File: src/rtl/code_search_ctrl.sv
// Steps one channel through a code-shift search: seek each bin's target, settle, dwell, dump.
// Define CODE_SEARCH_TIMEOUT_EN to add a per-bin SEEK/SETTLE watchdog that aborts with cfg_err.
module code_search_ctrl #(
    parameter int unsigned CS_WIDTH    = 11,
    parameter int unsigned CS_MAX      = 2045,
    parameter int unsigned BIN_WIDTH   = 11,
    parameter int unsigned DWELL_WIDTH = 16
) (
    input  logic                   clk,
    input  logic                   reset,
    input  logic                   start,
    input  logic                   abort,
    input  logic [CS_WIDTH-1:0]    cs_start,
    input  logic [CS_WIDTH-1:0]    cs_step,
    input  logic [BIN_WIDTH-1:0]   num_bins,
    input  logic [DWELL_WIDTH-1:0] dwell_len,
    input  logic                   sample_en,
    input  logic                   target_reached,
    input  logic                   seeking,
    output logic                   seek_en,
    output logic [CS_WIDTH-1:0]    seek_target,
    output logic                   acc_clear,
    output logic                   dump_valid,
    input  logic                   dump_ready,
    output logic [BIN_WIDTH-1:0]   bin_index,
    output logic                   busy,
    output logic                   done,
    output logic                   cfg_err
);

    typedef enum logic [2:0] {StIdle, StSeek, StSettle, StDwell, StDump, StFin} state_e;

    localparam logic [CS_WIDTH:0] CsMaxW = (CS_WIDTH+1)'(CS_MAX);
    localparam logic [CS_WIDTH:0] CsMod  = (CS_WIDTH+1)'(CS_MAX + 1);

    state_e                 state;
    logic [CS_WIDTH-1:0]    step_q;
    logic [BIN_WIDTH-1:0]   nbins_q;
    logic [DWELL_WIDTH-1:0] dwell_q;
    logic [DWELL_WIDTH-1:0] dwell_cnt;
    logic [CS_WIDTH:0]      nxt_sum;
    logic [CS_WIDTH:0]      nxt_wrap;
    logic                   cfg_ok;
    logic                   last_bin;
    logic                   wd_fire;

    assign cfg_ok   = ({1'b0, cs_start} <= CsMaxW) && ({1'b0, cs_step} <= CsMaxW);
    // One extra bit so the sum of two legal shifts cannot overflow before wrapping.
    assign nxt_sum  = {1'b0, seek_target} + {1'b0, step_q};
    assign nxt_wrap = (nxt_sum > CsMaxW) ? (nxt_sum - CsMod) : nxt_sum;
    assign last_bin = (bin_index == (nbins_q - BIN_WIDTH'(1)));

`ifdef CODE_SEARCH_TIMEOUT_EN
    localparam int unsigned WdLimit = 2 * (CS_MAX + 1) + 8;
    localparam int unsigned WdWidth = $clog2(WdLimit + 1);

    logic [WdWidth-1:0] wd_cnt;

    assign wd_fire = ((state == StSeek) || (state == StSettle)) &&
                     (wd_cnt == WdWidth'(WdLimit - 1));

    // Cleared whenever the FSM leaves SEEK/SETTLE, so the budget applies per bin.
    always_ff @(posedge clk) begin
        if (!reset) begin
            wd_cnt <= '0;
        end else if ((state == StSeek) || (state == StSettle)) begin
            wd_cnt <= wd_cnt + WdWidth'(1);
        end else begin
            wd_cnt <= '0;
        end
    end
`else
    assign wd_fire = 1'b0;
`endif

    always_ff @(posedge clk) begin
        if (!reset) begin
            state       <= StIdle;
            seek_en     <= 1'b0;
            seek_target <= '0;
            acc_clear   <= 1'b0;
            dump_valid  <= 1'b0;
            bin_index   <= '0;
            busy        <= 1'b0;
            done        <= 1'b0;
            cfg_err     <= 1'b0;
            step_q      <= '0;
            nbins_q     <= '0;
            dwell_q     <= '0;
            dwell_cnt   <= '0;
        end else begin
            acc_clear <= 1'b0;
            done      <= 1'b0;
            cfg_err   <= 1'b0;
            if ((state != StIdle) && (abort || wd_fire)) begin
                state      <= StIdle;
                seek_en    <= 1'b0;
                dump_valid <= 1'b0;
                busy       <= 1'b0;
                cfg_err    <= !abort;
            end else begin
                case (state)
                    StIdle: begin
                        if (start && !abort) begin
                            if (!cfg_ok) begin
                                cfg_err <= 1'b1;
                            end else begin
                                step_q      <= cs_step;
                                nbins_q     <= num_bins;
                                dwell_q     <= dwell_len;
                                seek_target <= cs_start;
                                bin_index   <= '0;
                                busy        <= 1'b1;
                                if (num_bins == '0) begin
                                    state <= StFin;
                                end else begin
                                    state   <= StSeek;
                                    seek_en <= 1'b1;
                                end
                            end
                        end
                    end
                    StSeek: begin
                        if (target_reached && !seeking) begin
                            state <= StSettle;
                        end
                    end
                    // One cycle to let the upsampler's enable pipe catch up before trusting alignment.
                    StSettle: begin
                        if (target_reached) begin
                            state     <= StDwell;
                            seek_en   <= 1'b0;
                            acc_clear <= 1'b1;
                            dwell_cnt <= '0;
                        end else begin
                            state <= StSeek;
                        end
                    end
                    StDwell: begin
                        if (dwell_q == '0) begin
                            state      <= StDump;
                            dump_valid <= 1'b1;
                        end else if (sample_en) begin
                            if (dwell_cnt == (dwell_q - DWELL_WIDTH'(1))) begin
                                state      <= StDump;
                                dump_valid <= 1'b1;
                            end else begin
                                dwell_cnt <= dwell_cnt + DWELL_WIDTH'(1);
                            end
                        end
                    end
                    StDump: begin
                        if (dump_ready) begin
                            dump_valid <= 1'b0;
                            if (last_bin) begin
                                state <= StFin;
                            end else begin
                                state       <= StSeek;
                                seek_en     <= 1'b1;
                                bin_index   <= bin_index + BIN_WIDTH'(1);
                                seek_target <= nxt_wrap[CS_WIDTH-1:0];
                            end
                        end
                    end
                    StFin: begin
                        state <= StIdle;
                        done  <= 1'b1;
                        busy  <= 1'b0;
                    end
                    default: begin
                        state   <= StIdle;
                        seek_en <= 1'b0;
                        busy    <= 1'b0;
                    end
                endcase
            end
        end
    end

endmodule

File: config.mk
export PLATFORM = ihp-sg13g2
export DESIGN_NAME = code_search_ctrl
export DESIGN_NICKNAME = d
export VERILOG_FILES = /design/src/rtl/code_search_ctrl.sv
export SDC_FILE = /design/constraint.sdc
export NUM_CORES = 1
export LEC_CHECK = 0
export BUFFER_PORTS_ARGS = -buffer_cell sg13g2_buf_2
export CELL_PAD_IN_SITES_DETAIL_PLACEMENT = 1
export CELL_PAD_IN_SITES_GLOBAL_PLACEMENT = 1
export CORE_UTILIZATION = 45
export CTS_CLUSTER_DIAMETER = 100
export DETAILED_ROUTE_END_ITERATION = 10
export GPL_ROUTABILITY_DRIVEN = 0
export MAX_ROUTING_LAYER = Metal4
export PLACE_DENSITY_LB_ADDON = 0.1
export SKIP_CTS_REPAIR_TIMING = 1
export SLEW_MARGIN = 0
export SYNTH_ARGS = -nofsm -noshare
export SYNTH_HDL_FRONTEND = slang
export SYNTH_SLANG_ARGS = --single-unit
File: constraint.sdc
create_clock -name clk -period 5.4 [get_ports clk]
set_clock_uncertainty 0.15 [all_clocks]
set_input_delay 0.27 -clock clk [delete_from_list [all_inputs] [get_ports clk]]
set_output_delay 0.27 -clock clk [all_outputs]
set_load 0.005 [all_outputs]
==> impl_metrics.tcl, run 1 <==
set metrics [dict create \
    drive_gt1_frac 0.106 \
    grt_pass1_vias 6102 \
    cts-root-buf "buf_8" \
    grt_max_degree 17 \
    ir_drop_mv 3.81 \
    crit_family "compound AO/OA/AOI/OAI gates" \
    crit_path_end_kind "flop" \
    std_cell_rows 41 \
    synth.avg_cell_area_um2 13.9 \
    drt_iter0_drc 327 \
    final_cell_mix "nand2_1 (91), dfrbpq_1 (85), tiehi (85)" \
    via_per_inst 5.97 \
    pwr-share-seq 0.514 \
    rsz0062_at_grt "no" \
    netSwitchingFraction 0.191 \
    clockPowerShare 0.379 \
    ios 85 \
    cts_buffer_depth 2 \
    gr-usage-all-layers 0.131 \
    finalCritPeriodShare 0.570 \
    hold_viol 0 \
    area_delta_synth_final_pct 19.2 \
    detail_route.first_pass.iterations 4 \
    cp-start-kind "flop" \
    die_area_mm2 0.0370 \
    grt_pass1_wl_um 40700 \
    slowest_stage "o21ai_1" \
    gr-total-overflow 0 \
    start_util 0.458 \
    nets 1034 \
    intPower_w 0.00141 \
    vias 5883 \
    critPathKind "flop to flop" \
    slew-limit-headroom 0.839 \
    powerDensity_mw_per_mm2 132 \
    drv_fanout 1 \
    cts_tree "built" \
    clock-sinks 85 \
    drc 0 \
    fin_crit_ps 3080 \
    ys_ff_latch 85 \
    num_antenna_cells 0 \
    p_switching_w 0.000334 \
    core_area_mm2 0.0243 \
    hp-class "input port to flop" \
    synth.distinct_cells 32 \
    fp.dieH_um 192 \
    portBuffers 84 \
    cap_violations 0 \
    cp.required_ps 5410 \
    die_w_um 192 \
    maxSlewViolCount 0 \
    cp_cell_sequence "a21o_1 > a221oi_1 > nand2b_1 > and4_1 > o21ai_1 > nor2_1 > o21ai_1 > o21ai_1 > nand3b_1 > nand2_1 > nand4_1 > o21ai_1" \
    synth_area_mm2 0.0111 \
    clk_latency_ps 300 \
    max_freq_mhz 325 \
    antenna_found_initial 0 \
    cts_buffers 17 \
    tns_ps 0 \
    status "complete, but fails checks" \
    nFillCells 1744 \
    max_stage_delay_ps 400 \
    synth_ff_type "dfrbpq_1" \
    placed_area_mm2 0.0122 \
    taps 0 \
    routed_wl_um 26200 \
    power_frac_comb 0.107 \
    p_leak_nw 655 \
    setup_viol 0 \
    ys.warnings.count 1 \
    critPathMaxFanout 8 \
    path_clk_slew_ps 30 \
    failed_checks "max-fanout violations" \
    cp.arrival_ps 3090 \
    tightest_slew_ps 403 \
    place_hpwl_um 20900 \
    syn_inst 801 \
    detail_route.wl_per_cell_um 26.6 \
    holdWs_ps 3.62 \
    drtAntennaViolNets 0 \
    mostFrequentLayoutCell "nand2_1" \
    cp_common_cell "o21ai_1" \
    critical_path_buf_inv_count 0 \
    final_area_mm2 0.0133 \
    h-tree-depth 4 \
    synth_seq_area_share 0.374 \
]
-- worst paths after layout --
check	from	end	slack [ps]	cells after the start
setup / recovery	step_q[1]	seek_target[6]	2320	12
hold / removal	num_bins[9]	nbins_q[9]	4	3
setup reg to reg	step_q[1]	seek_target[6]	2320	12
hold reg to reg	dump_valid	dump_valid	170	2
-- logic make-up (layout without fill, tap and decap cells) --
group           count (synthesis)  count (layout)  synth area share
simple gates                  377             377             0.303
compound gates                161             161             0.147
buf+inv                        97             198            0.0687
flops                          85              85             0.374
xor+xnor                       71              71            0.0925
mux                             9               9            0.0147
other cells                     1              85          0.000652
-- sequential cells by signal, indices dropped and copies added, names as in the netlist --
name / count
done: 1
dump_valid: 1
nbins_q: 11
acc_clear: 1
step_q: 11
seek_target: 11
dwell_cnt: 16
bin_index: 11
dwell_q: 16
cfg_err: 1
seek_en: 1
state: 3
busy: 1
-- cell type report --
type | instances | area, um2 | share of cell area
flip-flops and latches | 85 | 4160 | 0.314
tie cells | 85 | 617 | 0.0465
inverters | 33 | 180 | 0.0135
repair buffers | 137 | 1300 | 0.0980
multi-input cells | 618 | 6200 | 0.467
clock inverters | 11 | 59.9 | 0.00451
clock buffers | 17 | 749 | 0.0565
-- cell usage after synthesis (all sizes together), types with 19 or more instances --
cell | number | share of area
nor2 | 71 | 0.046
nor3 | 30 | 0.025
nand4 | 21 | 0.021
o21ai | 46 | 0.037
a21oi | 67 | 0.055
xnor2 | 46 | 0.060
nand3 | 23 | 0.019
inv | 33 | 0.016
xor2 | 25 | 0.033
a22oi | 19 | 0.019
nand2b | 53 | 0.043
dfrbpq | 85 | 0.37
buf | 64 | 0.053
nand2 | 91 | 0.059
-- worst min-delay path: cells and delay by family --
family	cells	cell delay, ps
compound gates	1	50
buf+inv	1	60
simple gates	1	30
-- stage by stage --
step,worst slack (ps),total power (W),util,instances
global route,2000,0.00181,0.546,986
finish,2320,0.00175,0.546,986
floorplan,3010,0.00103,-,885
CTS,2400,0.00175,0.534,969
global placement,2630,0.00107,0.501,941
detailed placement,2410,0.00108,0.501,941
-- per-layer routing --
metal   track usage  vias to the layer above  routed length (um)
Metal3        0.145                      100               11200
Metal5            -                        -                   0
Metal1            -                     3082                   -
Metal2        0.245                     2701               14300
Metal4            0                        0                 714
-- power groups by stage --
stage               Clock, W  Combinational, W  Sequential, W
finish              0.000662          0.000186       0.000898
floorplan                  0          0.000137       0.000894
global route        0.000698          0.000208       0.000901
detailed placement         0          0.000176       0.000906
CTS                 0.000675          0.000177       0.000898
global placement           0          0.000168       0.000905
Power figures use the tool's default switching activity.
==> inputs of run 2 (changes only) <==
--- a/config.mk
+++ b/config.mk
@@ -5,6 +5,7 @@
 export SDC_FILE = /design/constraint.sdc
 export NUM_CORES = 1
 export LEC_CHECK = 0
+export ABC_AREA = 1
 export BUFFER_PORTS_ARGS = -buffer_cell sg13g2_buf_2
 export CELL_PAD_IN_SITES_DETAIL_PLACEMENT = 1
 export CELL_PAD_IN_SITES_GLOBAL_PLACEMENT = 1
==> constraint.sdc (replaced) <==
create_clock -name clk -period 3.2 [get_ports clk]
set_clock_uncertainty 0.15 [all_clocks]
set_input_delay 0.16 -clock clk [delete_from_list [all_inputs] [get_ports clk]]
set_output_delay 0.16 -clock clk [all_outputs]
set_load 0.005 [all_outputs]
==> run 2 against run 1 <==
Net effect:
- the flow still finishes with violations (max-fanout violations)
- combinational power rose to 2.8 times the previous value
- cell area fell by 2.7%
- setup slack got worse by 1900 ps
- die area fell by 9.1%
- first-iteration DRC count fell by 12%
- final cell count rose by 1.6%
- routed wire length fell by 6.7%
- synthesized area fell by 11%
- maximum frequency rose by 9.5%
- sequential power rose by 78%
- largest power group unchanged
==> impl_metrics.tcl, run 2 <==
set metrics [dict create \
    nets 1050 \
    min_to "seek_target[10]" \
    slowest_stage "nor2_1" \
    via_per_inst 5.53 \
    final_cell_mix "nand2_1 (129), inv_1 (109), dfrbpq_1 (85), tiehi (85), buf_2 (85)" \
    cp-start-kind "flop" \
    die_area_mm2 0.0336 \
    drv_fanout 1 \
    drive_gt1_frac 0.147 \
    std_cell_rows 38 \
    vias 5541 \
    yosys-top-cells-count "nand2_1 (129), inv_1 (98), dfrbpq_1 (85), a21oi_1 (71), nor2_1 (55)" \
    taps 0 \
    synth.avg_cell_area_um2 13.3 \
    rr_worst_depth 18 \
    slew-limit-headroom 0.845 \
    synth.distinct_cells 30 \
    routed_wl_um 24500 \
    synth_area_leaders "dfrbpq_1 (42%), nand2_1 (9.4%), a21oi_1 (6.5%), inv_1 (5.4%), o21ai_1 (4.9%)" \
    critPathLaunch "nbins_q[0]" \
    cp.arrival_ps 2830 \
    fin_total_pwr_w 0.00325 \
    clk_latency_ps 300 \
    ys_ff_latch 85 \
    top_usage_layer "Metal2" \
    synth_seq_area_share 0.420 \
    cts_buffers 17 \
    worstReg2RegStart "nbins_q[0]" \
    nFillCells 1510 \
    place_hpwl_um 18400 \
    critPathKind "flop to flop" \
    grt_pass1_vias 5701 \
    gr-total-overflow 0 \
    layout.cells.non_filler 1002 \
    synth.most_common_cell "nand2_1" \
    drt_iter0_drc 287 \
    cp_cell_sequence "nor2_1 > nand2b_1 > nor2_1 > nand2b_1 > nor2_1 > nand2b_1 > nor2_1 > nor2b_1 > o21ai_1 > nand2b_1 > nand4_1 > nand2_1 > nor2_1 > buf_1 > buf_1 > buf_1 > a22oi_1 > a21oi_1" \
    cts_tree "built" \
    start_util 0.467 \
    synth_ff_type "dfrbpq_1" \
    ir_drop_mv 5.59 \
    num_antenna_cells 0 \
    ys.warnings.count 1 \
    placed_area_mm2 0.0113 \
    max_stage_delay_ps 320 \
    critPathMaxFanout 8 \
    final_area_mm2 0.0129 \
    detail_route.first_pass.iterations 4 \
    rsz0062_at_grt "no" \
    cp.required_ps 3220 \
    setup_viol 0 \
    mostFrequentLayoutCell "nand2_1" \
    status "complete, but fails checks" \
    cap_violations 0 \
    hold_viol 0 \
    r2r_slack_ps 390 \
    powerDensity_mw_per_mm2 252 \
    metal2_usage 0.257 \
    hp-start "cs_start[10]" \
    syn_inst 747 \
    gr-usage-metal4 0.000401 \
    cp_common_cell "nor2_1" \
    max_freq_mhz 356 \
    reg_top3 "dwell_cnt x16, dwell_q x16" \
    drtAntennaViolNets 0 \
    crit_path_end_kind "flop" \
    cts-root-buf "buf_8" \
    tns_ps 0 \
    die_w_um 183 \
    p_leak_nw 488 \
    fp.dieH_um 183 \
    area_delta_synth_final_pct 30.3 \
    grtUsagemetal3 0.133 \
    metal2Wirelength_um 14700 \
    finalCritPeriodShare 0.879 \
    synth_top_area_cell "dfrbpq_1" \
    clock-sinks 85 \
    drc 0 \
    hold_path_depth 4 \
    maxSlewViolCount 0 \
    gr-usage-all-layers 0.130 \
    grt_max_degree 17 \
    grt_pass1_wl_um 36700 \
    wl_metal3_um 9160 \
    failed_checks "max-fanout violations" \
    r2r_end "seek_target[9]" \
    hp-class "input port to flop" \
    path_clk_slew_ps 30 \
    fin_crit_ps 2810 \
    detail_route.wl_per_cell_um 24.4 \
    h-tree-depth 4 \
    synth_area_mm2 0.00991 \
    antenna_found_initial 0 \
    routed-wl-metal4_um 638 \
    tightest_slew_ps 388 \
    dp_cells 922 \
    synth_top_area_frac 0.420 \
    ios 85 \
    cts_buffer_depth 2 \
    core_area_mm2 0.0212 \
    portBuffers 84 \
    utilization 0.608 \
]
[run 2: cell types whose count changed after synthesis, moves of 17 or more]
cell / before / now
a221oi_1: 18 / 0
buf_1: 45 / 17
inv_1: 33 / 98
nand2_1: 91 / 129
nand2_2: 0 / 21
nand2b_1: 53 / 11
nand3_1: 23 / 44
xor2_1: 25 / 8
[run 2: metrics by stage]
step | hold WS [ps] | setup slack [ps]
final | 12.1 | 389
after global routing | 12.0 | 133
after CTS | -149 | 432
after detailed placement | 149 | 447
after global placement | 133 | 611
after floorplan | 109 | 1150
[run 2: routing by layer]
| metal | vias to the layer above | share of wire |
|---|---|---|
| Metal5 | - | 0 |
| Metal4 | 0 | 0.026 |
| Metal3 | 94 | 0.37 |
| Metal2 | 2532 | 0.60 |
| Metal1 | 2915 | - |
[run 2: worst max-delay path: cells and delay by family (launching register included)]
family / cells / cell delay (ps)
DFF: 1 / 200
AOI/OAI and AO/OA: 3 / 310
buffers and inverters: 3 / 660
and+or+nand+nor: 12 / 1370
[run 2: report_power, final]
part	switching (W)	internal, W
Combinational	0.000305	0.000219
Clock	0.000366	0.000758
Sequential	0.0000510	0.00155
[run 2: worst max-delay path by stage]
stage / end / slack, ps / cells past startpoint
after floorplan: dwell_cnt[13] / 1150 / 21
after global placement: dwell_cnt[0] / 610 / 19
after detailed placement: seek_target[9] / 450 / 18
after CTS: seek_target[6] / 430 / 18
after global routing: dwell_q[1] / 130 / 18
final: seek_target[9] / 390 / 18
[run 2: layout make-up]
class | instances | area [um2] | share of cell area
clock inverters | 11 | 59.9 | 0.00464
inverters | 98 | 533 | 0.0413
clock buffers | 17 | 749 | 0.0580
tie cells | 85 | 617 | 0.0478
flip-flops and latches | 85 | 4160 | 0.322
repair buffers | 171 | 1870 | 0.145
multi-input cells | 535 | 4920 | 0.381
[run 2: cell families (layout without fill, tap and decap cells)]
group	after synthesis	count (layout)	synth area share
buffers and inverters	126	297	0.0824
AOI/OAI and AO/OA	149	149	0.145
xor gates and xnor gates	39	39	0.0571
and+or+nand+nor	347	347	0.295
other	1	85	0.000732
DFF	85	85	0.420
